## src/rtl/neopixel_pkg.sv

```systemverilog
// rtl/neopixel_pkg.sv - shared types, constants and pixel word helpers for the neopixel sequencer
package neopixel_pkg;

    typedef enum logic [2:0] {
        ST_IDLE,
        ST_LOAD,
        ST_GO,
        ST_WAIT_START,
        ST_WAIT_DONE,
        ST_ADVANCE
    } state_t;

    typedef enum logic [1:0] {
        COL_RED,
        COL_GREEN,
        COL_BLUE
    } colour_t;

    // Driver control register; writing bit0=1 kicks off a refresh.
    localparam logic [31:0] GO_ADDR_DEFAULT = 32'h0000_0100;

    // Cycles to wait for the driver to drop ctrl_ready before assuming an instant refresh.
    localparam int START_TIMEOUT = 16;

    // Pixel buffer word layout: {8'h00, G, R, B}.
    function automatic logic [31:0] pixel_word(input logic [7:0] g, input logic [7:0] r,
                                               input logic [7:0] b);
        return {8'h00, g, r, b};
    endfunction

    function automatic logic [31:0] colour_word(input colour_t c, input logic [7:0] level);
        logic [31:0] w;
        case (c)
            COL_RED:   w = pixel_word(8'h00, level, 8'h00);
            COL_GREEN: w = pixel_word(level, 8'h00, 8'h00);
            COL_BLUE:  w = pixel_word(8'h00, 8'h00, level);
            default:   w = 32'h0;
        endcase
        return w;
    endfunction

    function automatic colour_t next_colour(input colour_t c);
        colour_t n;
        case (c)
            COL_RED:   n = COL_GREEN;
            COL_GREEN: n = COL_BLUE;
            default:   n = COL_RED;
        endcase
        return n;
    endfunction

endpackage

```

## src/rtl/neopixel_frame_timer.sv

```systemverilog
// rtl/neopixel_frame_timer.sv - free-running frame period counter with one-cycle tick
module neopixel_frame_timer
    import neopixel_pkg::*;
#(
    parameter logic [31:0] C_RATE = 32'd33000000
) (
    input  logic clock,
    input  logic reset,
    output logic tick
);

    logic [31:0] count;

    // Count 0..C_RATE-1 and wrap; never gated so the frame cadence stays fixed.
    always_ff @(posedge clock or posedge reset) begin
        if (reset) begin
            count <= 32'd0;
        end else if (count == C_RATE - 32'd1) begin
            count <= 32'd0;
        end else begin
            count <= count + 32'd1;
        end
    end

    assign tick = (count == C_RATE - 32'd1);

endmodule

```

## src/rtl/neopixel_sequencer.sv

```systemverilog
// rtl/neopixel_sequencer.sv - autonomous chaser-pattern frame sequencer for the neopixel driver
module neopixel_sequencer
    import neopixel_pkg::*;
#(
    parameter int          C_PIXELS  = 12,
    parameter logic [31:0] C_RATE    = 32'd33000000,
    parameter logic [7:0]  C_LEVEL   = 8'h40,
    parameter logic [31:0] C_GO_ADDR = GO_ADDR_DEFAULT
) (
    input  logic        clock,
    input  logic        reset,
    input  logic        enable,
    input  logic        ctrl_ready,
    output logic        write_readf,
    output logic [31:0] address,
    output logic [31:0] write_data,
    output logic        busy,
    output logic        overrun,
    output logic [7:0]  position
);

    localparam logic [7:0] LAST_INDEX = 8'(C_PIXELS - 1);
    localparam logic [3:0] WAIT_LAST  = 4'(START_TIMEOUT - 1);

    state_t      state;
    state_t      state_next;
    logic        tick;
    logic [7:0]  index;
    logic [3:0]  wait_cnt;
    colour_t     colour;
    logic [31:0] addr_hold;
    logic [31:0] data_hold;

    neopixel_frame_timer #(
        .C_RATE(C_RATE)
    ) u_timer (
        .clock(clock),
        .reset(reset),
        .tick (tick)
    );

    // State register.
    always_ff @(posedge clock or posedge reset) begin
        if (reset) begin
            state <= ST_IDLE;
        end else begin
            state <= state_next;
        end
    end

    // Next state and bus outputs; strobe is decoded from state so reset kills it immediately.
    always_comb begin
        state_next  = state;
        write_readf = 1'b0;
        address     = addr_hold;
        write_data  = data_hold;
        overrun     = 1'b0;
        case (state)
            ST_IDLE: begin
                if (tick && enable) begin
                    if (ctrl_ready) begin
                        state_next = ST_LOAD;
                    end else begin
                        overrun = 1'b1;
                    end
                end
            end
            ST_LOAD: begin
                write_readf = 1'b1;
                address     = {24'h0, index};
                write_data  = (index == position) ? colour_word(colour, C_LEVEL) : 32'h0;
                if (index == LAST_INDEX) begin
                    state_next = ST_GO;
                end
            end
            ST_GO: begin
                write_readf = 1'b1;
                address     = C_GO_ADDR;
                write_data  = 32'h1;
                state_next  = ST_WAIT_START;
            end
            ST_WAIT_START: begin
                if (!ctrl_ready || wait_cnt == WAIT_LAST) begin
                    state_next = ST_WAIT_DONE;
                end
            end
            ST_WAIT_DONE: begin
                if (ctrl_ready) begin
                    state_next = ST_ADVANCE;
                end
            end
            ST_ADVANCE: begin
                state_next = ST_IDLE;
            end
            default: begin
                state_next = ST_IDLE;
            end
        endcase
        // Ticks while a frame is in flight are discarded, never queued.
        if (tick && state != ST_IDLE) begin
            overrun = 1'b1;
        end
    end

    assign busy = (state != ST_IDLE);

    // Frame datapath: write index, start-timeout counter, chaser position and colour.
    always_ff @(posedge clock or posedge reset) begin
        if (reset) begin
            index    <= 8'd0;
            wait_cnt <= 4'd0;
            position <= 8'd0;
            colour   <= COL_RED;
        end else begin
            case (state)
                ST_IDLE:       index    <= 8'd0;
                ST_LOAD:       index    <= index + 8'd1;
                ST_GO:         wait_cnt <= 4'd0;
                ST_WAIT_START: wait_cnt <= wait_cnt + 4'd1;
                ST_ADVANCE: begin
                    if (position == LAST_INDEX) begin
                        position <= 8'd0;
                        colour   <= next_colour(colour);
                    end else begin
                        position <= position + 8'd1;
                    end
                end
                default: ;
            endcase
        end
    end

    // Remember the last word driven so address/data hold steady between frames.
    always_ff @(posedge clock or posedge reset) begin
        if (reset) begin
            addr_hold <= 32'h0;
            data_hold <= 32'h0;
        end else if (write_readf) begin
            addr_hold <= address;
            data_hold <= write_data;
        end
    end

endmodule

```

## config.mk

```make
export PLATFORM = asap7
export DESIGN_NAME = neopixel_sequencer
export DESIGN_NICKNAME = d
export VERILOG_FILES = /design/src/rtl/neopixel_pkg.sv /design/src/rtl/neopixel_frame_timer.sv /design/src/rtl/neopixel_sequencer.sv
export SDC_FILE = /design/constraint.sdc
export NUM_CORES = 1
export LEC_CHECK = 0
export BUFFER_PORTS_ARGS = -buffer_cell BUFx2_ASAP7_75t_R
export CAP_MARGIN = 0
export CORE_MARGIN = 0.75
export CORE_UTILIZATION = 45
export CORNER = WC
export CTS_CLUSTER_DIAMETER = 40
export DETAILED_ROUTE_END_ITERATION = 8
export GPL_TIMING_DRIVEN = 0
export PLACE_DENSITY = 0.66
export SLEW_MARGIN = 25
export SYNTH_ARGS = -nofsm -noshare
export SYNTH_HDL_FRONTEND = slang
export SYNTH_SLANG_ARGS = --single-unit
```

## constraint.sdc

```tcl
# times in ps, capacitances in fF
create_clock -name clock -period 810 [get_ports clock]
set_input_delay 162 -clock clock [delete_from_list [all_inputs] [get_ports clock]]
set_output_delay 162 -clock clock [all_outputs]
set_load 10 [all_outputs]
```

==> out/metrics.csv, run 1 <==
stage,metric,value,unit
status,status,"finished, final reports clean",
routing,drtIter0Drc,171,
clock_network,cts_setup_buffers,0,
pwr,pwr-share-clk,64.3,%
pwr,switching_share,25.2,%
timing,rsz0062_at_grt,no,
routing,drt-vias-per-instance,6.41,
floorplan,die_w,15.3,um
yosys,ys_seq_area_share,53.8,%
floorplan,fp.dieH,15.3,um
yosys,postSynthCellCount,536,
clock_network,cts-root-buf,BUFx4,
layout,diodes,0,
timing,hold_ws,55.2,ps
timing,finalSetupTns,0,ps
pwr,power_frac_comb,3.7,%
worst_setup_path,critPathKind,reg -> out,
placed_design,place_hpwl,1.10,mm
routing,wl_m2,584,um
timing,setup_ws,60.8,ps
global_route,grt_max_degree,29,
yosys,ys_warn_count,1,
layout,synthToLayoutAreaGrowth,24.0,%
routing,highest_layer,M5,
yosys,yosysUniqueCellTypes,29,
worst_setup_path,critPathMaxFanout,10,
worst_setup_path,path_buf_inv,4,
job,drv_cap,0,
pwr,irDropWorstVdd,1.12,mV
worst_setup_path,cpMostUsedCell,BUFx2,
timing,fin_crit,749,ps
placed_design,port_buffers,78,
floorplan,rows,50,
global_route,track_usage,8.13,%
worst_setup_path,cp_slowest_cell,DFFASRHQNx1,
routing,dr.pass1.iters,4,
layout,design_area,106,um^2
routing,m3_length,710,um
floorplan,core,185,um^2
worst_setup_path,cp_cell_sequence,"BUFx2, XOR2x2, AND2x2, BUFx2, BUFx2, NOR2x1, BUFx2",
pwr,powerDensity,2250,nW/um^2
layout,drive_above_1_share,29.3,%
pwr,seqPwrFrac,32.0,%
routing,wl_m4,128,um
layout,final_nets,761,
timing,finalCritPeriodShare,92.5,%
clock_network,path_clk_slew,21,ps
placed_design,place_ws,185,ps
placed_design,dpl_cell_area,100,um^2
clock_network,clockBufferDepth,2,
floorplan,ios,79,
pwr,switching_power,0.0000599,W
timing,final_max_slew_viol_count,0,
timing,hold_violations,0,
layout,mostFrequentLayoutCells,"DFFASRHQNx1 (121), TIEHIx1 (121), BUFx2 (115)",
floorplan,dieArea,233,um^2
yosys,yosys-top-cells-area,"DFFASRHQNx1 (54%), NOR2x1 (11%), OAI22x1 (3.2%)",
global_route,gr-total-overflow,0,
clock_network,holdBufCountCts,0,
worst_setup_path,cp_top_family,buffers and inverters,
yosys,synth_top_area_share,53.8,%
timing,setup_viol_count_final,0,
global_route,grt_pass1_wl,2.47,mm
worst_setup_path,cp-end-kind,output port,
routing,ant_nets,0,
pwr,power_leakage,1280,nW
yosys,syn_area_per_cell,0.159,um^2
clock_network,worstSkewPairLatency,121,ps
placed_design,place.gp.congestion,0.523,
floorplan,initial_core_util,46.0,%
timing,slew_headroom,59.0,%
yosys,yosys_register_bits,121,
yosys,synth_top_area_cell,DFFASRHQNx1,
pwr,intPower,0.000176,W
routing,drc,0,
clock_network,htree_levels,4,
routing,vias,5562,
clock_network,cts_tree,done,
timing,fmax,1330,MHz
worst_setup_path,cp_data_arrival_time,587,ps
clock_network,cts.sinks,121,
routing,avgRoutedWirePerCell,1.70,um
yosys,syn_area,85.3,um^2
layout,utilization,57.1,%
clock_network,ctsResizeCount,0,
clock_network,cts_buffers,17,
worst_setup_path,cp_slowest_stage_delay,84,ps
timing,worstMarginPinSlew,131,ps
global_route,grt_pass1_vias,5252,
worst_setup_path,worst_setup_path_start_kind,flip-flop,
routing,routed_wl,1.47,mm
worst_setup_path,cp.required,648,ps
timing,fin_worst_skew,7.80,ps
worst_hold_path,hp-class,in -> async,
worst paths after layout:
kind	startpoint	to	slack (ps)	depth (start not counted)
worst max-delay path	state[1]	address[16]	61	7
worst min-delay path	reset	addr_hold[17]	55	2
worst max register to register	u_timer.count[0]	u_timer.count[31]	290	5
worst min register to register	addr_hold[3]	addr_hold[3]	88	1
max in group asynchronous	reset	data_hold[17]	620	4
min in group clock	addr_hold[3]	addr_hold[3]	88	1
area by class of cell:
class                           instances  area, um^2
Buffer                                 38        2.80
Clock buffer                           26        4.93
Clock inverter                          4       0.335
Fill cell                             970        79.5
Inverter                               36        1.63
Multi-Input combinational cell        340        35.0
Sequential cell                       121        45.9
Tap cell                              100        2.92
Tie cell                              121        5.29
Timing Repair Buffer                   82        6.97
layer usage:
metal,global-route usage [%],vias up
M1,-,2102
M2,19.0,3131
M3,15.6,271
M4,2.59,58
M5,3.05,0
M6,0,0
M7,0,-
synth_stat cells, drive strengths merged:
| cell | number |
|---|---|
| OR3 | 21 |
| NOR2 | 112 |
| INV | 36 |
| OA33 | 1 |
| BUF | 38 |
| AND4 | 14 |
| AND2 | 17 |
| OAI21 | 19 |
| OR5 | 5 |
| AO32 | 6 |
| XOR2 | 16 |
| OA21 | 12 |
| AOI21 | 1 |
| TIEHI | 1 |
| OA31 | 1 |
| OR2 | 11 |
| OAI22 | 19 |
| AO22 | 1 |
| DFFASRHQN | 121 |
| NAND2 | 15 |
| AND3 | 17 |
| AO21 | 17 |
| AND5 | 4 |
| XNOR2 | 14 |
| OA211 | 2 |
| OR4 | 15 |
state kept, by name, indices dropped and copies added (netlist names):
signal         cells
data_hold         32
u_timer.count     32
position           8
index              8
wait_cnt           4
colour             2
addr_hold         32
state              3
power by group through the flow:
stage	Clock, W	Sequential (W)	Combinational [W]
CTS	0.000155	0.0000760	0.00000876
global placement	0	0.0000778	0.00000704
global route	0.000160	0.0000759	0.00000950
floorplan	0	0.0000778	0.00000613
detailed placement	0	0.0000777	0.00000874
finish	0.000153	0.0000760	0.00000885
through the flow:
step                      std cells  power (W)
after floorplan                 656  0.0000839
after global placement          834  0.0000848
after detailed placement        838  0.0000865
after CTS                       868   0.000240
after global routing            868   0.000246
final                           868   0.000238
cells by family after synthesis:
| logic type | count (synthesis) | share of synthesized area [%] |
|---|---|---|
| AND/OR/NAND/NOR | 231 | 24.5 |
| flip-flops | 121 | 53.8 |
| AO/OA/AOI/OAI | 79 | 10.8 |
| buffers and inverters | 74 | 5.15 |
| other | 1 | 0.0513 |
| XOR/XNOR | 30 | 5.66 |
worst reg2reg max path: cells and delay by family, from the launching register on:
family | cells | stage delay [ps]
flip-flops | 1 | 116
AND/OR/NAND/NOR | 4 | 320
XOR/XNOR | 1 | 52
(Power assumes the default switching activity.)
==> run 2, diff against run 1 <==
CELL_PAD_IN_SITES_DETAIL_PLACEMENT = 1   (was not set)
CELL_PAD_IN_SITES_GLOBAL_PLACEMENT = 1   (was not set)
HOLD_SLACK_MARGIN = 10.0   (was not set)
PLACE_DENSITY = not set   (was 0.66)
PLACE_DENSITY_LB_ADDON = 0.1   (was not set)
==> out/metrics.csv, run 2 (synthesized netlist as in run 1, its figures left out) <==
stage,metric,value,unit
routing,drt-vias-per-instance,6.42,
clock_network,cts_buffers,17,
global_route,gr-total-overflow,0,
worst_setup_path,reg2reg_from,u_timer.count[0],
timing,finalCritPeriodShare,93.3,%
routing,drtIter0Drc,191,
timing,fin_worst_skew,8.22,ps
placed_design,place_ws,182,ps
clock_network,path_clk_slew,23,ps
floorplan,initial_core_util,46.0,%
placed_design,port_buffers,78,
routing,ant_nets,0,
worst_setup_path,cp.required,648,ps
floorplan,rows,50,
timing,hold_violations,0,
worst_setup_path,rr_worst_depth,5,
clock_network,ctsResizeCount,0,
routing,routed_wl,1.57,mm
routing,avgRoutedWirePerCell,1.81,um
clock_network,worstSkewPairLatency,122,ps
layout,final_nets,761,
pwr,power_leakage,1270,nW
clock_network,cts-root-buf,BUFx4,
timing,worstMarginPinSlew,128,ps
global_route,grt_max_degree,30,
worst_setup_path,cp_data_arrival_time,594,ps
floorplan,fp.dieH,15.3,um
clock_network,cts.sinks,121,
layout,diodes,0,
timing,setup_viol_count_final,0,
clock_network,cts_tree,done,
layout,design_area,106,um^2
layout,mostFrequentLayoutCells,"DFFASRHQNx1 (121), TIEHIx1 (121), BUFx2 (114)",
status,status,"finished, final reports clean",
global_route,grt_pass1_wl,2.64,mm
floorplan,die_w,15.3,um
clock_network,cts_setup_buffers,0,
timing,rsz0062_at_grt,no,
clock_network,holdBufCountCts,0,
timing,fmax,1320,MHz
floorplan,dieArea,233,um^2
floorplan,core,185,um^2
worst_hold_path,hp-class,in -> async,
layout,utilization,57.2,%
worst_setup_path,critPathMaxFanout,10,
placed_design,place_hpwl,1.17,mm
layout,synthToLayoutAreaGrowth,24.2,%
layout,largest_registers,"addr_hold: 32 flops, data_hold: 32 flops, u_timer.count: 32 flops",
pwr,irDropWorstVdd,1.07,mV
timing,fin_crit,756,ps
routing,dr.pass1.iters,4,
worst_setup_path,worst_setup_path_start_kind,flip-flop,
routing,vias,5583,
timing,slew_headroom,60.1,%
timing,final_max_slew_viol_count,0,
pwr,powerDensity,2160,nW/um^2
timing,setup_ws,54.2,ps
worst_setup_path,r2r_slack,289,ps
worst_setup_path,critPathKind,reg -> out,
placed_design,dpl_cell_area,100,um^2
placed_design,place_inst,838,
worst_setup_path,cp-end-kind,output port,
global_route,grt_pass1_vias,5381,
routing,drc,0,
floorplan,ios,79,
job,drv_cap,0,
clock_network,clockBufferDepth,2,
layout,drive_above_1_share,29.5,%
pwr,total_power,0.000229,W
global_route,track_usage,8.69,%
placed_design,place.gp.congestion,0.541,
worst_setup_path,timing.rr.end,u_timer.count[26],
layout,stdcell_count,870,
clock_network,htree_levels,4,
==> run 2: cell types whose count changed in the layout (fill, tap and decap cells not counted), sizes merged <==
| cell | delta |
|---|---|
| CKINVDC | +3 |
| BUF | -8 |
| INV | +7 |
==> run 2: power breakdown <==
part             total, W  internal, W  switching (W)
clock network    0.000144    0.0000795      0.0000643
logic          0.00000880   0.00000161     0.00000624
registers       0.0000759    0.0000757              0
==> run 2: routing by layer <==
layer / GRT usage (%) / share of wire, % / up-vias / wire length, um
M3: 16.8 / 48 / 222 / 761
M4: 2.67 / 7.2 / 51 / 114
M7: 0 / 0 / - / 0
M6: 0 / 0 / 0 / 0
M2: 20.5 / 41 / 3206 / 648
M1: - / - / 2104 / -
M5: 2.89 / 3.1 / 0 / 48
==> run 2: how the worst max path moves through the flow <==
stage             start            to  slack [ps]  cells past startpoint
4_1_cts        state[1]   address[17]          49                      7
3_5_place_dp   state[1]   address[17]         182                      7
5_1_grt        state[1]   address[15]          28                      7
3_3_place_gp      reset   position[3]        -107                      2
2_1_floorplan     reset  addr_hold[0]          75                      1
6_report       state[1]   address[17]          54                      7
==> run 2: through the flow <==
| stage | hold WS [ps] | TNS (ps) |
|---|---|---|
| finish | 55.9 | 0 |
| global route | 49.7 | 0 |
| CTS | 54.1 | 0 |
| detailed placement | 89.4 | 0 |
| global placement | 87.3 | -12063 |
| floorplan | 84.7 | 0 |
==> run 2: cell type report <==
cell class	instances	area [um^2]
timing repair buffer	82	6.91
sequential	121	45.9
clock buffer	18	3.54
tie	121	5.29
buffer	38	2.80
inverter	36	1.63
fill	1286	79.2
multi-input combinational	340	35.0
clock inverter	14	2.01
tap	100	2.92
==> run 2: critical path, stage by stage (launching register included) <==
cell	delay, ps
DFFASRHQNx1	86
BUFx2	51
XOR2x2	56
AND2x2	40
BUFx2	70
BUFx2	79
NOR2x1	28
BUFx2	58
==> run 3, diff against run 2 <==
CORE_UTILIZATION = 44   (was 45)
MAX_ROUTING_LAYER = M5   (was not set)
clock period = 650 ps   (was 810 ps; I/O delays follow)
==> out/metrics.csv, run 3 (synthesized netlist as in run 1, its figures left out) <==
stage,metric,value,unit
status,status,"finished, final reports clean",
timing,final_max_slew_viol_count,0,
timing,fin_crit,636,ps
job,drv_cap,0,
pwr,pwr-share-clk,64.9,%
clock_network,cts.sinks,121,
layout,regArea,45.9,um^2
timing,fmax,1570,MHz
worst_setup_path,worst_setup_path_start_kind,flip-flop,
global_route,grt_pass1_wl,2.72,mm
pwr,total_power,0.000300,W
clock_network,cts_tree,done,
floorplan,ios,79,
clock_network,path_clk_slew,21,ps
routing,drtIter0Drc,137,
placed_design,port_buffers,78,
pwr,power_frac_comb,3.5,%
clock_network,clockBufferDepth,2,
routing,drt-vias-per-instance,6.33,
timing,hold_violations,0,
placed_design,place_hpwl,1.18,mm
layout,diodes,0,
layout,drive_above_1_share,30.5,%
routing,vias,5564,
floorplan,initial_core_util,44.6,%
pwr,intPower,0.000224,W
pwr,switching_share,24.8,%
worst_setup_path,critPathMaxFanout,5,
layout,design_area,109,um^2
routing,m3_length,817,um
timing,finalCritPeriodShare,97.8,%
worst_setup_path,timing.rr.end,u_timer.count[31],
worst_setup_path,reg2reg_from,u_timer.count[0],
pwr,power_leakage,1440,nW
routing,ant_nets,0,
pwr,seqPwrFrac,31.6,%
layout,final_nets,770,
clock_network,cts-root-buf,BUFx4,
worst_setup_path,cp_data_arrival_time,506,ps
routing,drc,0,
layout,largest_registers,"addr_hold: 32 flops, data_hold: 32 flops, u_timer.count: 32 flops",
routing,dr.pass1.iters,3,
floorplan,core,191,um^2
clock_network,htree_levels,4,
clock_network,worstSkewPairLatency,121,ps
pwr,switching_power,0.0000745,W
layout,multi_input_area,35.2,um^2
timing,finalSetupTns,0,ps
floorplan,fp.dieH,15.4,um
floorplan,dieArea,238,um^2
timing,fin_worst_skew,8.26,ps
routing,wl_m4,90,um
worst_setup_path,critPathKind,reg -> out,
placed_design,place.gp.congestion,0.576,
global_route,grt_pass1_vias,5545,
pwr,irDropWorstVdd,1.30,mV
routing,routed_wl,1.61,mm
timing,slew_headroom,62.6,%
pwr,powerDensity,2760,nW/um^2
global_route,track_usage,11.2,%
routing,wl_m2,664,um
worst_setup_path,cp-end-kind,output port,
worst_setup_path,cp.required,520,ps
clock_network,cts_buffers,17,
layout,n_fill_cell,1299,
placed_design,dpl_cell_area,100,um^2
placed_design,place_inst,839,
layout,stdcell_count,879,
layout,mostFrequentLayoutCells,"DFFASRHQNx1 (121), TIEHIx1 (121), NOR2x1 (111)",
worst_setup_path,r2r_slack,113,ps
worst_setup_path,rr_worst_depth,5,
floorplan,die_w,15.4,um
clock_network,holdBufCountCts,0,
timing,setup_viol_count_final,0,
global_route,gr-total-overflow,0,
timing,worstMarginPinSlew,120,ps
routing,avgRoutedWirePerCell,1.83,um
worst_hold_path,hp-class,in -> async,
global_route,grt_max_degree,38,
floorplan,rows,51,
layout,synthToLayoutAreaGrowth,27.6,%
## run 3: area by class of cell
class                           instances  share of cell area (%)
Tie cell                              121                    4.87
Multi-Input combinational cell        340                    32.3
Clock inverter                          3                   0.255
Tap cell                              102                    2.73
Clock buffer                           27                    4.72
Timing Repair Buffer                   94                    8.08
Inverter                               36                    1.53
Sequential cell                       121                    42.2
Buffer                                 35                    3.34
## run 3: worst max-delay path, cell delays in order (launching register included)
cell and delay [ps]:
DFFASRHQNx1 107, AND4x1 54, AND5x1 62, AND5x1 66
AND4x1 56, BUFx6f 40
## run 3: worst max path at each step
stage | from | end | cells past startpoint
finish | u_timer.count[8] | overrun | 5
CTS | index[6] | write_data[6] | 7
global route | state[0] | write_data[22] | 5
floorplan | state[1] | address[11] | 6
global placement | state[1] | address[12] | 7
detailed placement | state[1] | address[12] | 7
## run 3: repair_timing
action                     4_1_cts  5_1_grt
resized for setup              105       13
setup endpoints to repair       64       53
pin swaps                        0        2
cloned                           0        1
setup buffers                    6        6
## run 3: stage by stage
stage / hold slack (ps) / utilization [%] / setup slack, ps
floorplan: 84.7 / - / 37.3
global placement: 87.5 / 51.9 / 58.7
detailed placement: 89.3 / 52.4 / 53.2
CTS: 22.9 / 56.5 / 1.05
global route: 19.2 / 56.9 / -1.69
finish: 24.8 / 56.9 / 14.2
## run 3: metal layers
| layer | track usage (%) | up-vias | part of all wire [%] |
|---|---|---|---|
| M6 | - | 0 | 0 |
| M5 | 2.57 | 0 | 2.4 |
| M3 | 17.3 | 212 | 51 |
| M2 | 20.0 | 3192 | 41 |
| M4 | 2.06 | 41 | 5.6 |
| M7 | - | - | 0 |
| M1 | - | 2119 | - |
## run 3: power by group through the flow
stage	clock network, W	registers, W	logic, W
6_report	0.000195	0.0000946	0.0000106
5_1_grt	0.000204	0.0000945	0.0000115
4_1_cts	0.000198	0.0000946	0.0000104
3_5_place_dp	0	0.0000968	0.0000103
3_3_place_gp	0	0.0000968	0.00000863
2_1_floorplan	0	0.0000968	0.00000746
